===== src/rtl/bus_master_pkg.sv =====
// Shared definitions for the bus copy master.
//   - FSM state encodings (3-bit, legacy-compatible localparams)
//   - BE_FULL     : byte-enable pattern for full-word transfers
//   - WORD_STRIDE : byte increment between consecutive 32-bit words
//   - word_align  : clears address bits [1:0]
package bus_master_pkg;

    localparam logic [2:0] ST_IDLE    = 3'd0;
    localparam logic [2:0] ST_RD_REQ  = 3'd1;
    localparam logic [2:0] ST_RD_WAIT = 3'd2;
    localparam logic [2:0] ST_WR_REQ  = 3'd3;
    localparam logic [2:0] ST_FIN     = 3'd4;

    localparam logic [3:0]  BE_FULL     = 4'hf;
    localparam logic [31:0] WORD_STRIDE = 32'd4;

    // Byte addresses are treated as word addresses; the low two bits are dropped.
    function automatic logic [31:0] word_align(input logic [31:0] addr);
        return addr & ~32'h3;
    endfunction

endpackage


===== src/rtl/bus_copy_master_if.sv =====
// Initiator-side bus between the copy master and a memory/responder.
//   bus_req_o    : request valid (master -> slave)
//   bus_we_o     : 1 = write, 0 = read
//   bus_addr_bo  : word-aligned byte address
//   bus_be_bo    : byte enables
//   bus_wdata_bo : write data
//   bus_ack_i    : request accepted (slave -> master)
//   bus_resp_i   : read data valid
//   bus_rdata_bi : read data
//
// Handshake: a request transfers in the cycle where bus_req_o and bus_ack_i are
// both high. While bus_req_o=1 and bus_ack_i=0 the master holds bus_we_o,
// bus_addr_bo and bus_wdata_bo constant and never drops bus_req_o. A read
// returns exactly one bus_resp_i pulse, some cycles after its acknowledge,
// carrying bus_rdata_bi; only one read is outstanding at any time.
interface bus_copy_master_if;

    logic        bus_req_o;
    logic        bus_we_o;
    logic [31:0] bus_addr_bo;
    logic [3:0]  bus_be_bo;
    logic [31:0] bus_wdata_bo;
    logic        bus_ack_i;
    logic        bus_resp_i;
    logic [31:0] bus_rdata_bi;

    modport master (
        output bus_req_o, bus_we_o, bus_addr_bo, bus_be_bo, bus_wdata_bo,
        input  bus_ack_i, bus_resp_i, bus_rdata_bi
    );

    modport slave (
        input  bus_req_o, bus_we_o, bus_addr_bo, bus_be_bo, bus_wdata_bo,
        output bus_ack_i, bus_resp_i, bus_rdata_bi
    );

endinterface


===== src/rtl/bus_copy_master.sv =====
// Word-by-word memory copy engine: reads a word from src, writes it to dst,
// advances both pointers, repeats len times.
// Ports:
//   clk_i, rst_i          : clock, asynchronous active-low reset
//   start_i               : start request (sampled in IDLE only)
//   src_bi, dst_bi        : source / destination byte address (bits [1:0] ignored)
//   len_bi                : number of 32-bit words to copy
//   abort_i               : stop after the word in progress
//   busy_o                : high whenever not IDLE
//   done_o                : one-cycle completion pulse
//   err_o                 : sticky read-response timeout flag
//   cnt_bo                : words fully written since last accepted start
//   state_o               : current FSM state (debug)
//   bus                   : initiator bus (bus_copy_master_if.master)
// Parameters:
//   LEN_W        : width of len_bi / cnt_bo
//   RESP_TIMEOUT : RD_WAIT watchdog in cycles, 0 disables it
module bus_copy_master
    import bus_master_pkg::*;
#(
    parameter int LEN_W        = 16,
    parameter int RESP_TIMEOUT = 0
) (
    input  logic               clk_i,
    input  logic               rst_i,
    input  logic               start_i,
    input  logic [31:0]        src_bi,
    input  logic [31:0]        dst_bi,
    input  logic [LEN_W-1:0]   len_bi,
    input  logic               abort_i,
    output logic               busy_o,
    output logic               done_o,
    output logic               err_o,
    output logic [LEN_W-1:0]   cnt_bo,
    output logic [2:0]         state_o,
    bus_copy_master_if.master  bus
);

    localparam int TMO_W = (RESP_TIMEOUT > 1) ? $clog2(RESP_TIMEOUT) : 1;
    localparam logic [TMO_W-1:0] TMO_LAST =
        TMO_W'((RESP_TIMEOUT > 0) ? RESP_TIMEOUT - 1 : 0);
    localparam logic [TMO_W-1:0] TMO_ONE = 1;
    localparam logic [LEN_W-1:0] CNT_ONE = 1;

    logic [2:0]       state_q, state_d;
    logic [31:0]      src_q, dst_q, buf_q;
    logic [LEN_W-1:0] len_q, cnt_q, cnt_next;
    logic             err_q, abort_q;
    logic [TMO_W-1:0] tmo_q;
    logic             tmo_hit, last_word, stop_now;

    assign cnt_next  = cnt_q + CNT_ONE;
    assign last_word = (cnt_next == len_q);
    // An abort raised in the same cycle as the write acknowledge still counts.
    assign stop_now  = last_word || abort_q || abort_i;
    // tmo_q counts RD_WAIT cycles from 0, so hitting TMO_LAST without a
    // response means RD_WAIT has lasted RESP_TIMEOUT cycles.
    assign tmo_hit   = (RESP_TIMEOUT != 0) && (state_q == ST_RD_WAIT) &&
                       !bus.bus_resp_i && (tmo_q == TMO_LAST);

    always_comb begin
        state_d = state_q;
        case (state_q)
            ST_IDLE: begin
                if (start_i) state_d = (len_bi == '0) ? ST_FIN : ST_RD_REQ;
            end
            ST_RD_REQ: begin
                if (bus.bus_ack_i) state_d = ST_RD_WAIT;
            end
            ST_RD_WAIT: begin
                if (bus.bus_resp_i)  state_d = ST_WR_REQ;
                else if (tmo_hit)    state_d = ST_FIN;
            end
            ST_WR_REQ: begin
                if (bus.bus_ack_i) state_d = stop_now ? ST_FIN : ST_RD_REQ;
            end
            ST_FIN: begin
                state_d = ST_IDLE;
            end
            default: begin
                state_d = ST_IDLE;
            end
        endcase
    end

    always_ff @(posedge clk_i or negedge rst_i) begin
        if (!rst_i) begin
            state_q <= ST_IDLE;
            src_q   <= '0;
            dst_q   <= '0;
            buf_q   <= '0;
            len_q   <= '0;
            cnt_q   <= '0;
            err_q   <= 1'b0;
            abort_q <= 1'b0;
            tmo_q   <= '0;
        end else begin
            state_q <= state_d;
            case (state_q)
                ST_IDLE: begin
                    if (start_i) begin
                        src_q <= word_align(src_bi);
                        dst_q <= word_align(dst_bi);
                        len_q <= len_bi;
                        cnt_q <= '0;
                        err_q <= 1'b0;
                    end
                end
                ST_RD_REQ: begin
                    tmo_q <= '0;
                end
                ST_RD_WAIT: begin
                    if (bus.bus_resp_i) begin
                        buf_q <= bus.bus_rdata_bi;
                    end else begin
                        tmo_q <= tmo_q + TMO_ONE;
                        if (tmo_hit) err_q <= 1'b1;
                    end
                end
                ST_WR_REQ: begin
                    if (bus.bus_ack_i) begin
                        cnt_q <= cnt_next;
                        src_q <= src_q + WORD_STRIDE;
                        dst_q <= dst_q + WORD_STRIDE;
                    end
                end
                default: ;
            endcase
            // FIN always leads to IDLE, so clearing here clears on IDLE entry.
            if (state_q == ST_FIN)
                abort_q <= 1'b0;
            else if (state_q != ST_IDLE && abort_i)
                abort_q <= 1'b1;
        end
    end

    // Bus outputs depend on registered state only; fields change only on
    // acknowledge, so they stay stable while a request is waiting.
    assign bus.bus_req_o    = (state_q == ST_RD_REQ) || (state_q == ST_WR_REQ);
    assign bus.bus_we_o     = (state_q == ST_WR_REQ);
    assign bus.bus_addr_bo  = (state_q == ST_RD_REQ) ? src_q :
                              (state_q == ST_WR_REQ) ? dst_q : 32'h0;
    assign bus.bus_wdata_bo = (state_q == ST_WR_REQ) ? buf_q : 32'h0;
    assign bus.bus_be_bo    = BE_FULL;

    assign busy_o  = (state_q != ST_IDLE);
    assign done_o  = (state_q == ST_FIN);
    assign err_o   = err_q;
    assign cnt_bo  = cnt_q;
    assign state_o = state_q;

endmodule


===== src/flat_wrapper.sv =====
// flat-port wrapper written by rule: the top's interface ports become plain ports
module bus_copy_master_flat import bus_master_pkg::*;
#(
    parameter int LEN_W        = 16,
    parameter int RESP_TIMEOUT = 0
)
  (clk_i, rst_i, start_i, src_bi, dst_bi, len_bi, abort_i, busy_o, done_o, err_o, cnt_bo, state_o, bus_bus_req_o, bus_bus_we_o, bus_bus_addr_bo, bus_bus_be_bo, bus_bus_wdata_bo, bus_bus_ack_i, bus_bus_resp_i, bus_bus_rdata_bi);
  bus_copy_master_if bus_i ();
  input  logic clk_i;
  input  logic rst_i;
  input  logic start_i;
  input  logic [31:0] src_bi;
  input  logic [31:0] dst_bi;
  input  logic [LEN_W-1:0] len_bi;
  input  logic abort_i;
  output logic busy_o;
  output logic done_o;
  output logic err_o;
  output logic [LEN_W-1:0] cnt_bo;
  output logic [2:0] state_o;
  output wire logic [$bits(bus_i.bus_req_o)-1:0] bus_bus_req_o;
  output wire logic [$bits(bus_i.bus_we_o)-1:0] bus_bus_we_o;
  output wire logic [$bits(bus_i.bus_addr_bo)-1:0] bus_bus_addr_bo;
  output wire logic [$bits(bus_i.bus_be_bo)-1:0] bus_bus_be_bo;
  output wire logic [$bits(bus_i.bus_wdata_bo)-1:0] bus_bus_wdata_bo;
  input wire logic [$bits(bus_i.bus_ack_i)-1:0] bus_bus_ack_i;
  input wire logic [$bits(bus_i.bus_resp_i)-1:0] bus_bus_resp_i;
  input wire logic [$bits(bus_i.bus_rdata_bi)-1:0] bus_bus_rdata_bi;
  assign bus_bus_req_o = bus_i.bus_req_o;
  assign bus_bus_we_o = bus_i.bus_we_o;
  assign bus_bus_addr_bo = bus_i.bus_addr_bo;
  assign bus_bus_be_bo = bus_i.bus_be_bo;
  assign bus_bus_wdata_bo = bus_i.bus_wdata_bo;
  assign bus_i.bus_ack_i = bus_bus_ack_i;
  assign bus_i.bus_resp_i = bus_bus_resp_i;
  assign bus_i.bus_rdata_bi = bus_bus_rdata_bi;
  bus_copy_master #(.LEN_W(LEN_W), .RESP_TIMEOUT(RESP_TIMEOUT)) u_core (.clk_i(clk_i), .rst_i(rst_i), .start_i(start_i), .src_bi(src_bi), .dst_bi(dst_bi), .len_bi(len_bi), .abort_i(abort_i), .busy_o(busy_o), .done_o(done_o), .err_o(err_o), .cnt_bo(cnt_bo), .state_o(state_o), .bus(bus_i));
endmodule

===== config.mk =====
export PLATFORM = ihp-sg13g2
export DESIGN_NAME = bus_copy_master_flat
export DESIGN_NICKNAME = d
export VERILOG_FILES = /design/src/rtl/bus_master_pkg.sv /design/src/rtl/bus_copy_master_if.sv /design/src/rtl/bus_copy_master.sv /design/src/flat_wrapper.sv
export SDC_FILE = /design/constraint.sdc
export NUM_CORES = 1
export LEC_CHECK = 0
export ABC_AREA = 1
export BUFFER_PORTS_ARGS = -buffer_cell sg13g2_buf_4
export CAP_MARGIN = 20
export CORE_ASPECT_RATIO = 1.75
export CORE_MARGIN = 30
export CORE_UTILIZATION = 40
export CTS_BUF_LIST = sg13g2_buf_16
export CTS_CLUSTER_DIAMETER = 200
export DETAILED_ROUTE_END_ITERATION = 7
export PLACE_DENSITY_LB_ADDON = 0.3
export SLEW_MARGIN = 0
export SYNTH_ARGS = -nofsm -noshare
export SYNTH_HDL_FRONTEND = slang
export SYNTH_SLANG_ARGS = --single-unit

===== constraint.sdc =====
create_clock -name clk_i -period 2.7 [get_ports clk_i]
set_input_delay 0 -clock clk_i [delete_from_list [all_inputs] [get_ports clk_i]]
set_output_delay 0 -clock clk_i [all_outputs]
set_load 0.05 [all_outputs]

After elaboration in Yosys (flattened, before gate mapping). Cells that the tools add are included.

Add/subtract/negate cells: 3. Eq/ne operators: 9. Muxes and demuxes: 21. Reduce and logical (&&, ||, !) cells: 13.

Operators with widths (number): two-way mux 32 bit (7); one-hot mux 32 bit (2 select lines) (2); adder 32 x 3 -> 32 bit (second input constant) (2); two-way mux 16 bit (2); one-hot mux 16 bit (2 select lines) (1); two-way mux 3 bit (6); adder 16 x 1 -> 16 bit (second input constant) (1); equality test 16 bit (1); logical NOT 16 bit (1); one-hot mux 3 bit (4 select lines) (1); equality test 3 x 2 -> 1 bit (second input constant) (2); != test 2 bit (second input constant) (3); AND reduction 2 bit (2); AND reduction 4 bit (1); nonzero test 2 bit (2); equality test 3 x 1 -> 1 bit (second input constant) (1); equality test 3 bit (second input constant) (1); logical NOT 3 bit (1); logical OR 1 bit (3); AND reduction 3 bit (1); nonzero test 3 bit (1); two-way mux 1 bit (2); != test 2 x 1 -> 1 bit (second input constant) (1); logical AND 1 bit (1).

Flip-flop bits (word level): 132. Output and inout bits: 92. Logic and storage cells: 53.

Longest topological paths before layout. Gate-level depths: netlist (run 1).

Word-level depth: 7. Depth in mapped cells: 20.

Worst setup path after synthesis (run 1). Ideal clock, no wire load.

Kind: register -> register. Start: register u_core.cnt_q[0], in the netlist u_core.cnt_bo[0]. End: register u_core.state_q[0], in the netlist u_core.state_o[0]. Arrival: 2.274 ns. Data required time: 2.572 ns. Path slack: 0.298 ns. Cell stages (with the launch flop): 18. Path buffers: 1. Period minus slack after synthesis: 2.402 ns. Cells stage by stage: dfrbpq_1 buf_1 nand3_1 nor2_1 nand3_1 nand3b_1 nand2b_1 nor2_1 nand3_1 nand2b_1 nand2b_1 nor2b_1 xnor2_1 xnor2_1 nand3_1 nand3b_1 nand2b_1 a22oi_1.

Cells in the longest elaborated chain, start to end: 7.

RTL lines: from (decl) (line bus_copy_master.sv:47) `logic [LEN_W-1:0] len_q, cnt_q, cnt_next;`; from (signal assigned) (line bus_copy_master.sv:122) `cnt_q <= cnt_next;`; adder 16 x 1 -> 16 bit (line bus_copy_master.sv:52) `assign cnt_next = cnt_q + CNT_ONE;`; equality test 16 bit (line bus_copy_master.sv:53) `assign last_word = (cnt_next == len_q);`; logical OR 1 bit (2 in series) (line bus_copy_master.sv:55) `assign stop_now = last_word || abort_q || abort_i;`; two-way mux 3 bit (2 in series) (line bus_copy_master.sv:75) `if (bus.bus_ack_i) state_d = stop_now ? ST_FIN : ST_RD_REQ;`; one-hot mux 3 bit (4 select lines) (line bus_copy_master.sv:63) `case (state_q)`; to (signal assigned) (line bus_copy_master.sv:98) `state_q <= state_d;`; to (decl) (line bus_copy_master.sv:45) `logic [2:0] state_q, state_d;`.

No other way between the ends. The select of a mux whose other input is x is not followed. A chain may end at the register's enable or synchronous reset.

Worst setup path after layout (run 1).
Start: register u_core.dst_q[2]. End: register u_core.dst_q[30].

Cells in the longest elaborated chain, start to end: 3.

RTL lines: from (decl) (line bus_copy_master.sv:46) `logic [31:0] src_q, dst_q, buf_q;`; from (signal assigned) (line bus_copy_master.sv:103) `dst_q <= word_align(dst_bi);`; from (signal assigned) (line bus_copy_master.sv:124) `dst_q <= dst_q + WORD_STRIDE;`; adder 32 x 3 -> 32 bit (line bus_copy_master.sv:124); two-way mux 32 bit (line bus_copy_master.sv:121) `if (bus.bus_ack_i) begin`; one-hot mux 32 bit (2 select lines) (line bus_copy_master.sv:99) `case (state_q)`.

No other way between the ends. The select of a mux whose other input is x is not followed.

==> results.py, run 1 <==
metrics = {
    "floorplan": {
        "well_tap_count": 0,
        "die-width_um": 197,
        "vertical_die_dimension_um": 299,
        "fp.dieArea_mm2": 0.0588,
        "initial_utilization_pct": 40.2,
        "ioPinCount": 210,
        "coreArea_mm2": 0.0325,
        "std_cell_rows": 63,
    },
    "timing": {
        "drv_fanout": 1,
        "setup_repair_after_global_routing_missed_its_margin": "true",
        "worst_hold_slack_ps": 18.1,
        "setup_violations": 0,
        "slew-limit-headroom_pct": 88.5,
        "final_max_slew_viol_count": 0,
        "finalHoldViolCount": 0,
        "max_freq_ghz": 0.405,
        "period_needed_ps": 2470,
        "clock_skew_ps": 5.41,
        "timing_worst_slew_pin_value_ps": 287,
        "layout_worst_path_cycle_share_pct": 91.5,
    },
    "grt": {
        "antenna_found_initial": 0,
        "grt_pass1_vias": 7263,
        "grt_util_all_layers_pct": 7.91,
        "grt_start_max_net_pins": 17,
        "grt_remaining_overflow": 0,
        "global_route_wire_length_before_repair_um": 52400,
    },
    "clock_network": {
        "cts_tree": "done",
        "root_buffer": "sg13g2_buf_16",
        "clkSinkCount": 128,
        "clk_transition_reported_paths_ps": 20,
        "cts-root-to-sink-buffers": 3,
        "clock_tree.htree_level_count": 5,
        "cts_buffers": 49,
        "clk-insertion-delay-late_ps": 290,
    },
    "layout": {
        "most_common_library_cell_in_the_layout_ignoring_fill_and_taps": "sg13g2_buf_4",
        "antenna_cells_inserted": 0,
        "layout.cell_area.non_filler_mm2": 0.0201,
        "fillers": 1590,
        "final_cell_count_no_fill": 1242,
        "finish.net_count": 1362,
        "layout_common_cells": "sg13g2_buf_4 (199), sg13g2_o21ai_1 (136), sg13g2_dfrbpq_1 (127), sg13g2_nand2_1 (110), sg13g2_dlygate4sd3_1 (98)",
        "layout-drive-gt1-share_pct": 21.8,
        "synthToLayoutAreaGrowth_pct": 53.7,
    },
    "pwr": {
        "cellPowerDensity_mw_per_mm2": 596,
        "vdd.ir_drop.worst_v": 0.00663,
        "power.static_leakage_nw": 980,
    },
    "setup_path": {
        "critical_path_class": "reg -> reg",
        "critical_path_arrival_ps": 2640,
        "critPathBufInv": 1,
        "crit_chain": "nand2_1, nor2_2, nand3_1, nor2_1, inv_1, nor2_2, nand3_1, nor3_2, nand4_1, nor3_2, nand4_1, nor3_2, nand4_1, nor3_2, nand3_1, nand2_1, nand2_1, nand2b_1, nand2_1",
        "cpLargestDelayFamily": "simple AND/OR/NAND/NOR gates",
        "slowest_stage": "sg13g2_nand4_1",
        "critical_path_required_ps": 2870,
        "critical_path.endpoint_type": "flip-flop",
        "worstPathMaxFanout": 4,
        "critical-path-max-stage-delay_ps": 220,
        "worstSetupStartpointType": "flip-flop",
    },
    "place": {
        "placed_cell_area_mm2": 0.0162,
        "placed_cells_incl_taps": 1089,
        "place_congestion": 0.561,
        "io_buffer_count": 198,
        "hpwl_um": 26600,
    },
    "outcome": {
        "violations": "fanout limit",
        "outcome": "finished with violations",
    },
    "yosys": {
        "yosysSeqAreaShare_pct": 48.0,
        "postSynthAreaPerCell_um2": 15.4,
        "synth_warnings": 1,
        "postSynthRegisterBits": 128,
        "ys_types": 33,
        "synthCells": 848,
        "synthesis.area_mm2": 0.0131,
    },
    "routing": {
        "drt-vias-per-instance": 5.67,
        "totalWireLength_um": 35000,
        "drt-pass1-iter-count": 5,
        "postRouteAntennaNets": 0,
        "remaining_drc_errors": 0,
        "violation_count_after_the_first_detailed_route_iteration": 343,
        "wire_per_inst_um": 28.2,
        "route.vias.total": 7047,
    },
    "hold_path": {
        "hp-class": "in -> reg",
    },
    "run": {
        "max_cap_viols": 0,
    },
}
layout make-up:
cell class | instances | area, um^2 | area share, %
Sequential cell | 128 | 6270 | 31.2
Multi-Input combinational cell | 573 | 5830 | 29.1
Timing Repair Buffer | 392 | 5180 | 25.8
Clock buffer | 49 | 2220 | 11.1
Inverter | 93 | 517 | 2.58
Tie cell | 7 | 50.8 | 0.253
Yosys cell counts:
master / instances / area [um^2]
sg13g2_a21o_1: 29 / 368
sg13g2_a21oi_1: 35 / 318
sg13g2_a221oi_1: 2 / 29.0
sg13g2_a22oi_1: 24 / 260
sg13g2_and2_1: 2 / 18.1
sg13g2_and3_1: 1 / 12.7
sg13g2_buf_1: 46 / 334
sg13g2_buf_4: 4 / 58.1
sg13g2_buf_8: 2 / 47.2
sg13g2_dfrbpq_1: 128 / 6270
sg13g2_inv_1: 89 / 484
sg13g2_inv_2: 3 / 21.8
sg13g2_inv_4: 1 / 10.9
sg13g2_mux2_1: 40 / 726
sg13g2_nand2_1: 110 / 798
sg13g2_nand2_2: 2 / 21.8
sg13g2_nand2b_1: 20 / 181
sg13g2_nand3_1: 20 / 181
sg13g2_nand3b_1: 2 / 25.4
sg13g2_nand4_1: 10 / 109
sg13g2_nor2_1: 30 / 218
sg13g2_nor2_2: 2 / 21.8
sg13g2_nor2b_1: 40 / 363
sg13g2_nor3_1: 6 / 54.4
sg13g2_nor3_2: 9 / 147
sg13g2_nor4_1: 7 / 76.2
sg13g2_o21ai_1: 136 / 1230
sg13g2_or2_1: 1 / 9.07
sg13g2_or2_2: 1 / 10.9
sg13g2_tiehi: 1 / 7.26
sg13g2_tielo: 1 / 7.26
sg13g2_xnor2_1: 36 / 523
sg13g2_xor2_1: 8 / 116
routing by layer:
layer / vias to the layer above / global-route usage, % / routed length (um)
Metal3: 107 / 11.8 / 14800
Metal4: 0 / 0.278 / 794
Metal2: 3224 / 20.5 / 19400
Metal1: 3716 / - / -
Metal5: - / 0 / 0
worst paths after layout:
path	start	endpoint	slack, ps	cells past startpoint
setup / recovery	u_core.dst_q[2]$_DFFE_PN0P_	u_core.dst_q[30]$_DFFE_PN0P_	230	19
hold / removal	dst_bi[3]	u_core.dst_q[3]$_DFFE_PN0P_	20	4
setup reg to reg	u_core.dst_q[2]$_DFFE_PN0P_	u_core.dst_q[30]$_DFFE_PN0P_	230	19
hold reg to reg	u_core.abort_q$_DFFE_PN0P_	u_core.abort_q$_DFFE_PN0P_	290	2
max in group asynchronous	rst_i	u_core.dst_q[22]$_DFFE_PN0P_	1610	5
min in group asynchronous	rst_i	u_core.buf_q[30]$_DFFE_PN0P_	330	2
through the flow:
| stage | total power, mW | setup TNS [ps] | utilization (%) | setup slack, ps |
|---|---|---|---|---|
| CTS | 12.0 | 0 | 61.6 | 152 |
| detailed placement | 8.37 | 0 | 49.9 | 158 |
| finish | 12.0 | 0 | 61.8 | 231 |
| global route | 12.5 | -48.0 | 61.8 | -29.6 |
| floorplan | 6.93 | 0 | - | 298 |
| global placement | 8.31 | 0 | 49.9 | 183 |
sequential cells by signal, indices dropped and copies added, names as in the netlist:
register and flops:
u_core.state_o 3, u_core.cnt_bo 16, u_core.abort_q 1, u_core.dst_q 30
u_core.src_q 30, u_core.len_q 16, u_core.buf_q 32
worst min-delay path, cell delays in order:
cell and delay, ps:
sg13g2_buf_4 60, sg13g2_nor2_1 70, sg13g2_o21ai_1 60, sg13g2_nor2b_1 70
logic make-up after synthesis:
family | after synthesis | share of synthesized area [%]
compound gates | 226 | 16.9
xor+xnor | 44 | 4.89
buf+inv | 145 | 7.32
flops | 128 | 48.0
mux | 40 | 5.56
other cells | 2 | 0.111
simple gates | 263 | 17.2
power breakdown:
part / internal, mW / total [mW] / switching (mW)
clock network: 2.62 / 3.49 / 0.862
logic: 1.69 / 4.34 / 2.66
registers: 3.78 / 4.13 / 0.350
timing repair:
item	in CTS	in global routing
setup buffers	0	6
hold buffers	97	1
endpoints found under the setup margin	0	12
resized for setup	0	3
hold endpoints to repair	98	1
Note: power is estimated with default switching activity, not from simulation.
==> run 2: changes to the inputs <==
- HOLD_SLACK_MARGIN: not set -> 0.05
- PLACE_DENSITY: not set -> 0.66
- PLACE_DENSITY_LB_ADDON: 0.3 -> not set
- clock period: 2.7 -> 2.2 ns (I/O delays scaled with it)
==> run 2 against run 1 <==
The run ends with fanout limit, setup timing unresolved; non-clock buffer count grew 89; sequential share of layout area shrank 1.2 points; global-route usage grew 0.34 points; die area is the same; critical path type unchanged.
==> results.py, run 2 (same netlist as run 1, synthesis figures left out) <==
metrics = {
    "routing": {
        "drt-vias-per-instance": 5.60,
        "wire_per_inst_um": 27.1,
        "violation_count_after_the_first_detailed_route_iteration": 422,
        "route.vias.total": 7469,
        "totalWireLength_um": 36100,
        "postRouteAntennaNets": 0,
        "remaining_drc_errors": 0,
        "drt-pass1-iter-count": 5,
    },
    "layout": {
        "number_of_flip_flops_in_the_largest_register": 32,
        "antenna_cells_inserted": 0,
        "most_common_library_cell_in_the_layout_ignoring_fill_and_taps": "sg13g2_buf_4",
        "synthToLayoutAreaGrowth_pct": 60.1,
        "finish.net_count": 1451,
        "layout_common_cells": "sg13g2_buf_4 (198), sg13g2_buf_1 (160), sg13g2_o21ai_1 (136), sg13g2_dfrbpq_1 (120), sg13g2_dlygate4sd3_1 (110)",
        "layout-drive-gt1-share_pct": 22.5,
        "registers.top_by_ff_count": "u_core.buf_q",
        "biggestRegsByFlops": "u_core.buf_q: 32 flops, u_core.dst_q: 30 flops, u_core.src_q: 30 flops",
    },
    "floorplan": {
        "fp.dieArea_mm2": 0.0588,
        "die-width_um": 197,
        "well_tap_count": 0,
        "vertical_die_dimension_um": 299,
        "coreArea_mm2": 0.0325,
        "std_cell_rows": 63,
        "ioPinCount": 210,
        "initial_utilization_pct": 40.2,
    },
    "place": {
        "place_congestion": 0.560,
        "preCtsSetupSlack_ps": -47.4,
        "hpwl_um": 27000,
        "io_buffer_count": 198,
    },
    "timing": {
        "drv_fanout": 1,
        "clock_skew_ps": 9.71,
        "setup_violations": 7,
        "setup_slack_after_layout_ps": -71.0,
        "period_needed_ps": 2270,
        "timing_worst_slew_pin_value_ps": 286,
        "slew-limit-headroom_pct": 88.6,
        "setup_repair_after_global_routing_missed_its_margin": "true",
        "finalHoldViolCount": 0,
        "max_freq_ghz": 0.440,
        "final_max_slew_viol_count": 0,
        "timing.setup.tns_ps": -191,
        "layout_worst_path_cycle_share_pct": 103,
    },
    "outcome": {
        "violations": "fanout limit, setup timing",
        "outcome": "finished with violations",
    },
    "pwr": {
        "power.static_leakage_nw": 936,
        "vdd.ir_drop.worst_v": 0.0128,
        "cellPowerDensity_mw_per_mm2": 709,
        "total_power_mw": 14.8,
    },
    "clock_network": {
        "root_buffer": "sg13g2_buf_16",
        "cts-root-to-sink-buffers": 3,
        "cts_tree": "done",
        "clk-insertion-delay-late_ps": 290,
        "cts_buffers": 49,
        "clock_tree.htree_level_count": 5,
        "clk_transition_reported_paths_ps": 20,
        "clkSinkCount": 128,
    },
    "grt": {
        "global_route_wire_length_before_repair_um": 54600,
        "grt_remaining_overflow": 0,
        "antenna_found_initial": 0,
        "grt_pass1_vias": 7632,
        "grt_util_all_layers_pct": 8.25,
        "grt_start_max_net_pins": 17,
    },
    "setup_path": {
        "critical_path_arrival_ps": 2440,
        "critical_path.endpoint_type": "flip-flop",
        "ff2ff_path_depth": 19,
        "setup.reg_to_reg.worst_slack_ps": -70,
        "worstPathMaxFanout": 4,
        "regToRegEndpoint": "u_core.dst_q[29]$_DFFE_PN0P_",
        "worstSetupStartpointType": "flip-flop",
        "origin_of_the_critical_flop_to_flop_path": "u_core.dst_q[2]$_DFFE_PN0P_",
        "critical_path_class": "reg -> reg",
        "critical_path_required_ps": 2370,
    },
    "hold_path": {
        "min_to": "u_core.len_q[2]$_DFFE_PN0P_",
        "worstHoldPathCells": 4,
        "hp-class": "in -> reg",
        "hp-start": "start_i",
    },
    "run": {
        "max_cap_viols": 0,
    },
}
[run 2: worst max path at each step]
stage                                startpoint                      endpoint  slack (ps)  depth (start not counted)
floorplan           u_core.src_q[2]$_DFFE_PN0P_  u_core.src_q[31]$_DFFE_PN0P_        -170                         18
global placement    u_core.src_q[2]$_DFFE_PN0P_  u_core.src_q[31]$_DFFE_PN0P_          -3                         20
detailed placement  u_core.dst_q[2]$_DFFE_PN0P_  u_core.dst_q[30]$_DFFE_PN0P_         -50                         21
CTS                 u_core.src_q[2]$_DFFE_PN0P_  u_core.src_q[31]$_DFFE_PN0P_           4                         20
global route        u_core.dst_q[2]$_DFFE_PN0P_  u_core.dst_q[29]$_DFFE_PN0P_        -240                         19
finish              u_core.dst_q[2]$_DFFE_PN0P_  u_core.dst_q[29]$_DFFE_PN0P_         -70                         19
[run 2: stage by stage]
stage               hold WS [ps]  utilization (%)  instance area [um^2]  std cells
floorplan                   97.0                -                 13100        853
global placement             172             50.8                 16500       1126
detailed placement           174             50.8                 16500       1126
CTS                         60.1             64.1                 20800       1326
global route                70.4             64.4                 20900       1333
finish                      75.0             64.4                 20900       1333
[run 2: power by group]
group,internal (mW),switching [mW]
Clock,3.22,1.05
Combinational,2.15,3.34
Sequential,4.65,0.420
[run 2: routing by layer]
| layer | vias up | wire (um) | track usage, % |
|---|---|---|---|
| Metal1 | 3896 | - | - |
| Metal2 | 3402 | 19900 | 21.6 |
| Metal3 | 171 | 15100 | 12.3 |
| Metal4 | 0 | 1070 | 0.150 |
| Metal5 | - | 0 | 0 |
[run 2: area by class of cell]
cell class,instances,area (um^2)
Multi-Input combinational cell,573,5870
Inverter,93,523
Sequential cell,128,6290
Clock buffer,49,2220
Fill cell,1563,11600
Clock inverter,2,10.9
Tie cell,7,50.8
Timing Repair Buffer,481,5950
[run 2: critical path, cell delays in order (launching register included)]
cell	delay, ps
sg13g2_dfrbpq_2	180
sg13g2_nand2_2	50
sg13g2_nor2_2	60
sg13g2_nand3_1	110
sg13g2_nor2_2	90
sg13g2_inv_2	40
sg13g2_nor2_2	50
sg13g2_nand3_1	130
sg13g2_nor3_2	110
sg13g2_nand4_1	190
sg13g2_nor3_2	130
sg13g2_nand4_1	130
sg13g2_buf_2	120
sg13g2_nor3_2	80
sg13g2_nand4_1	150
sg13g2_nor3_2	180
sg13g2_buf_1	120
sg13g2_xnor2_1	90
sg13g2_a21oi_1	70
sg13g2_nand2b_1	80
[run 2: timing repair]
item	CTS	global route
gates resized for setup	2	21
setup endpoints to repair	10	41
pin swaps	0	18
setup buffers	39	20
hold buffers	110	0
hold endpoints to repair	112	0
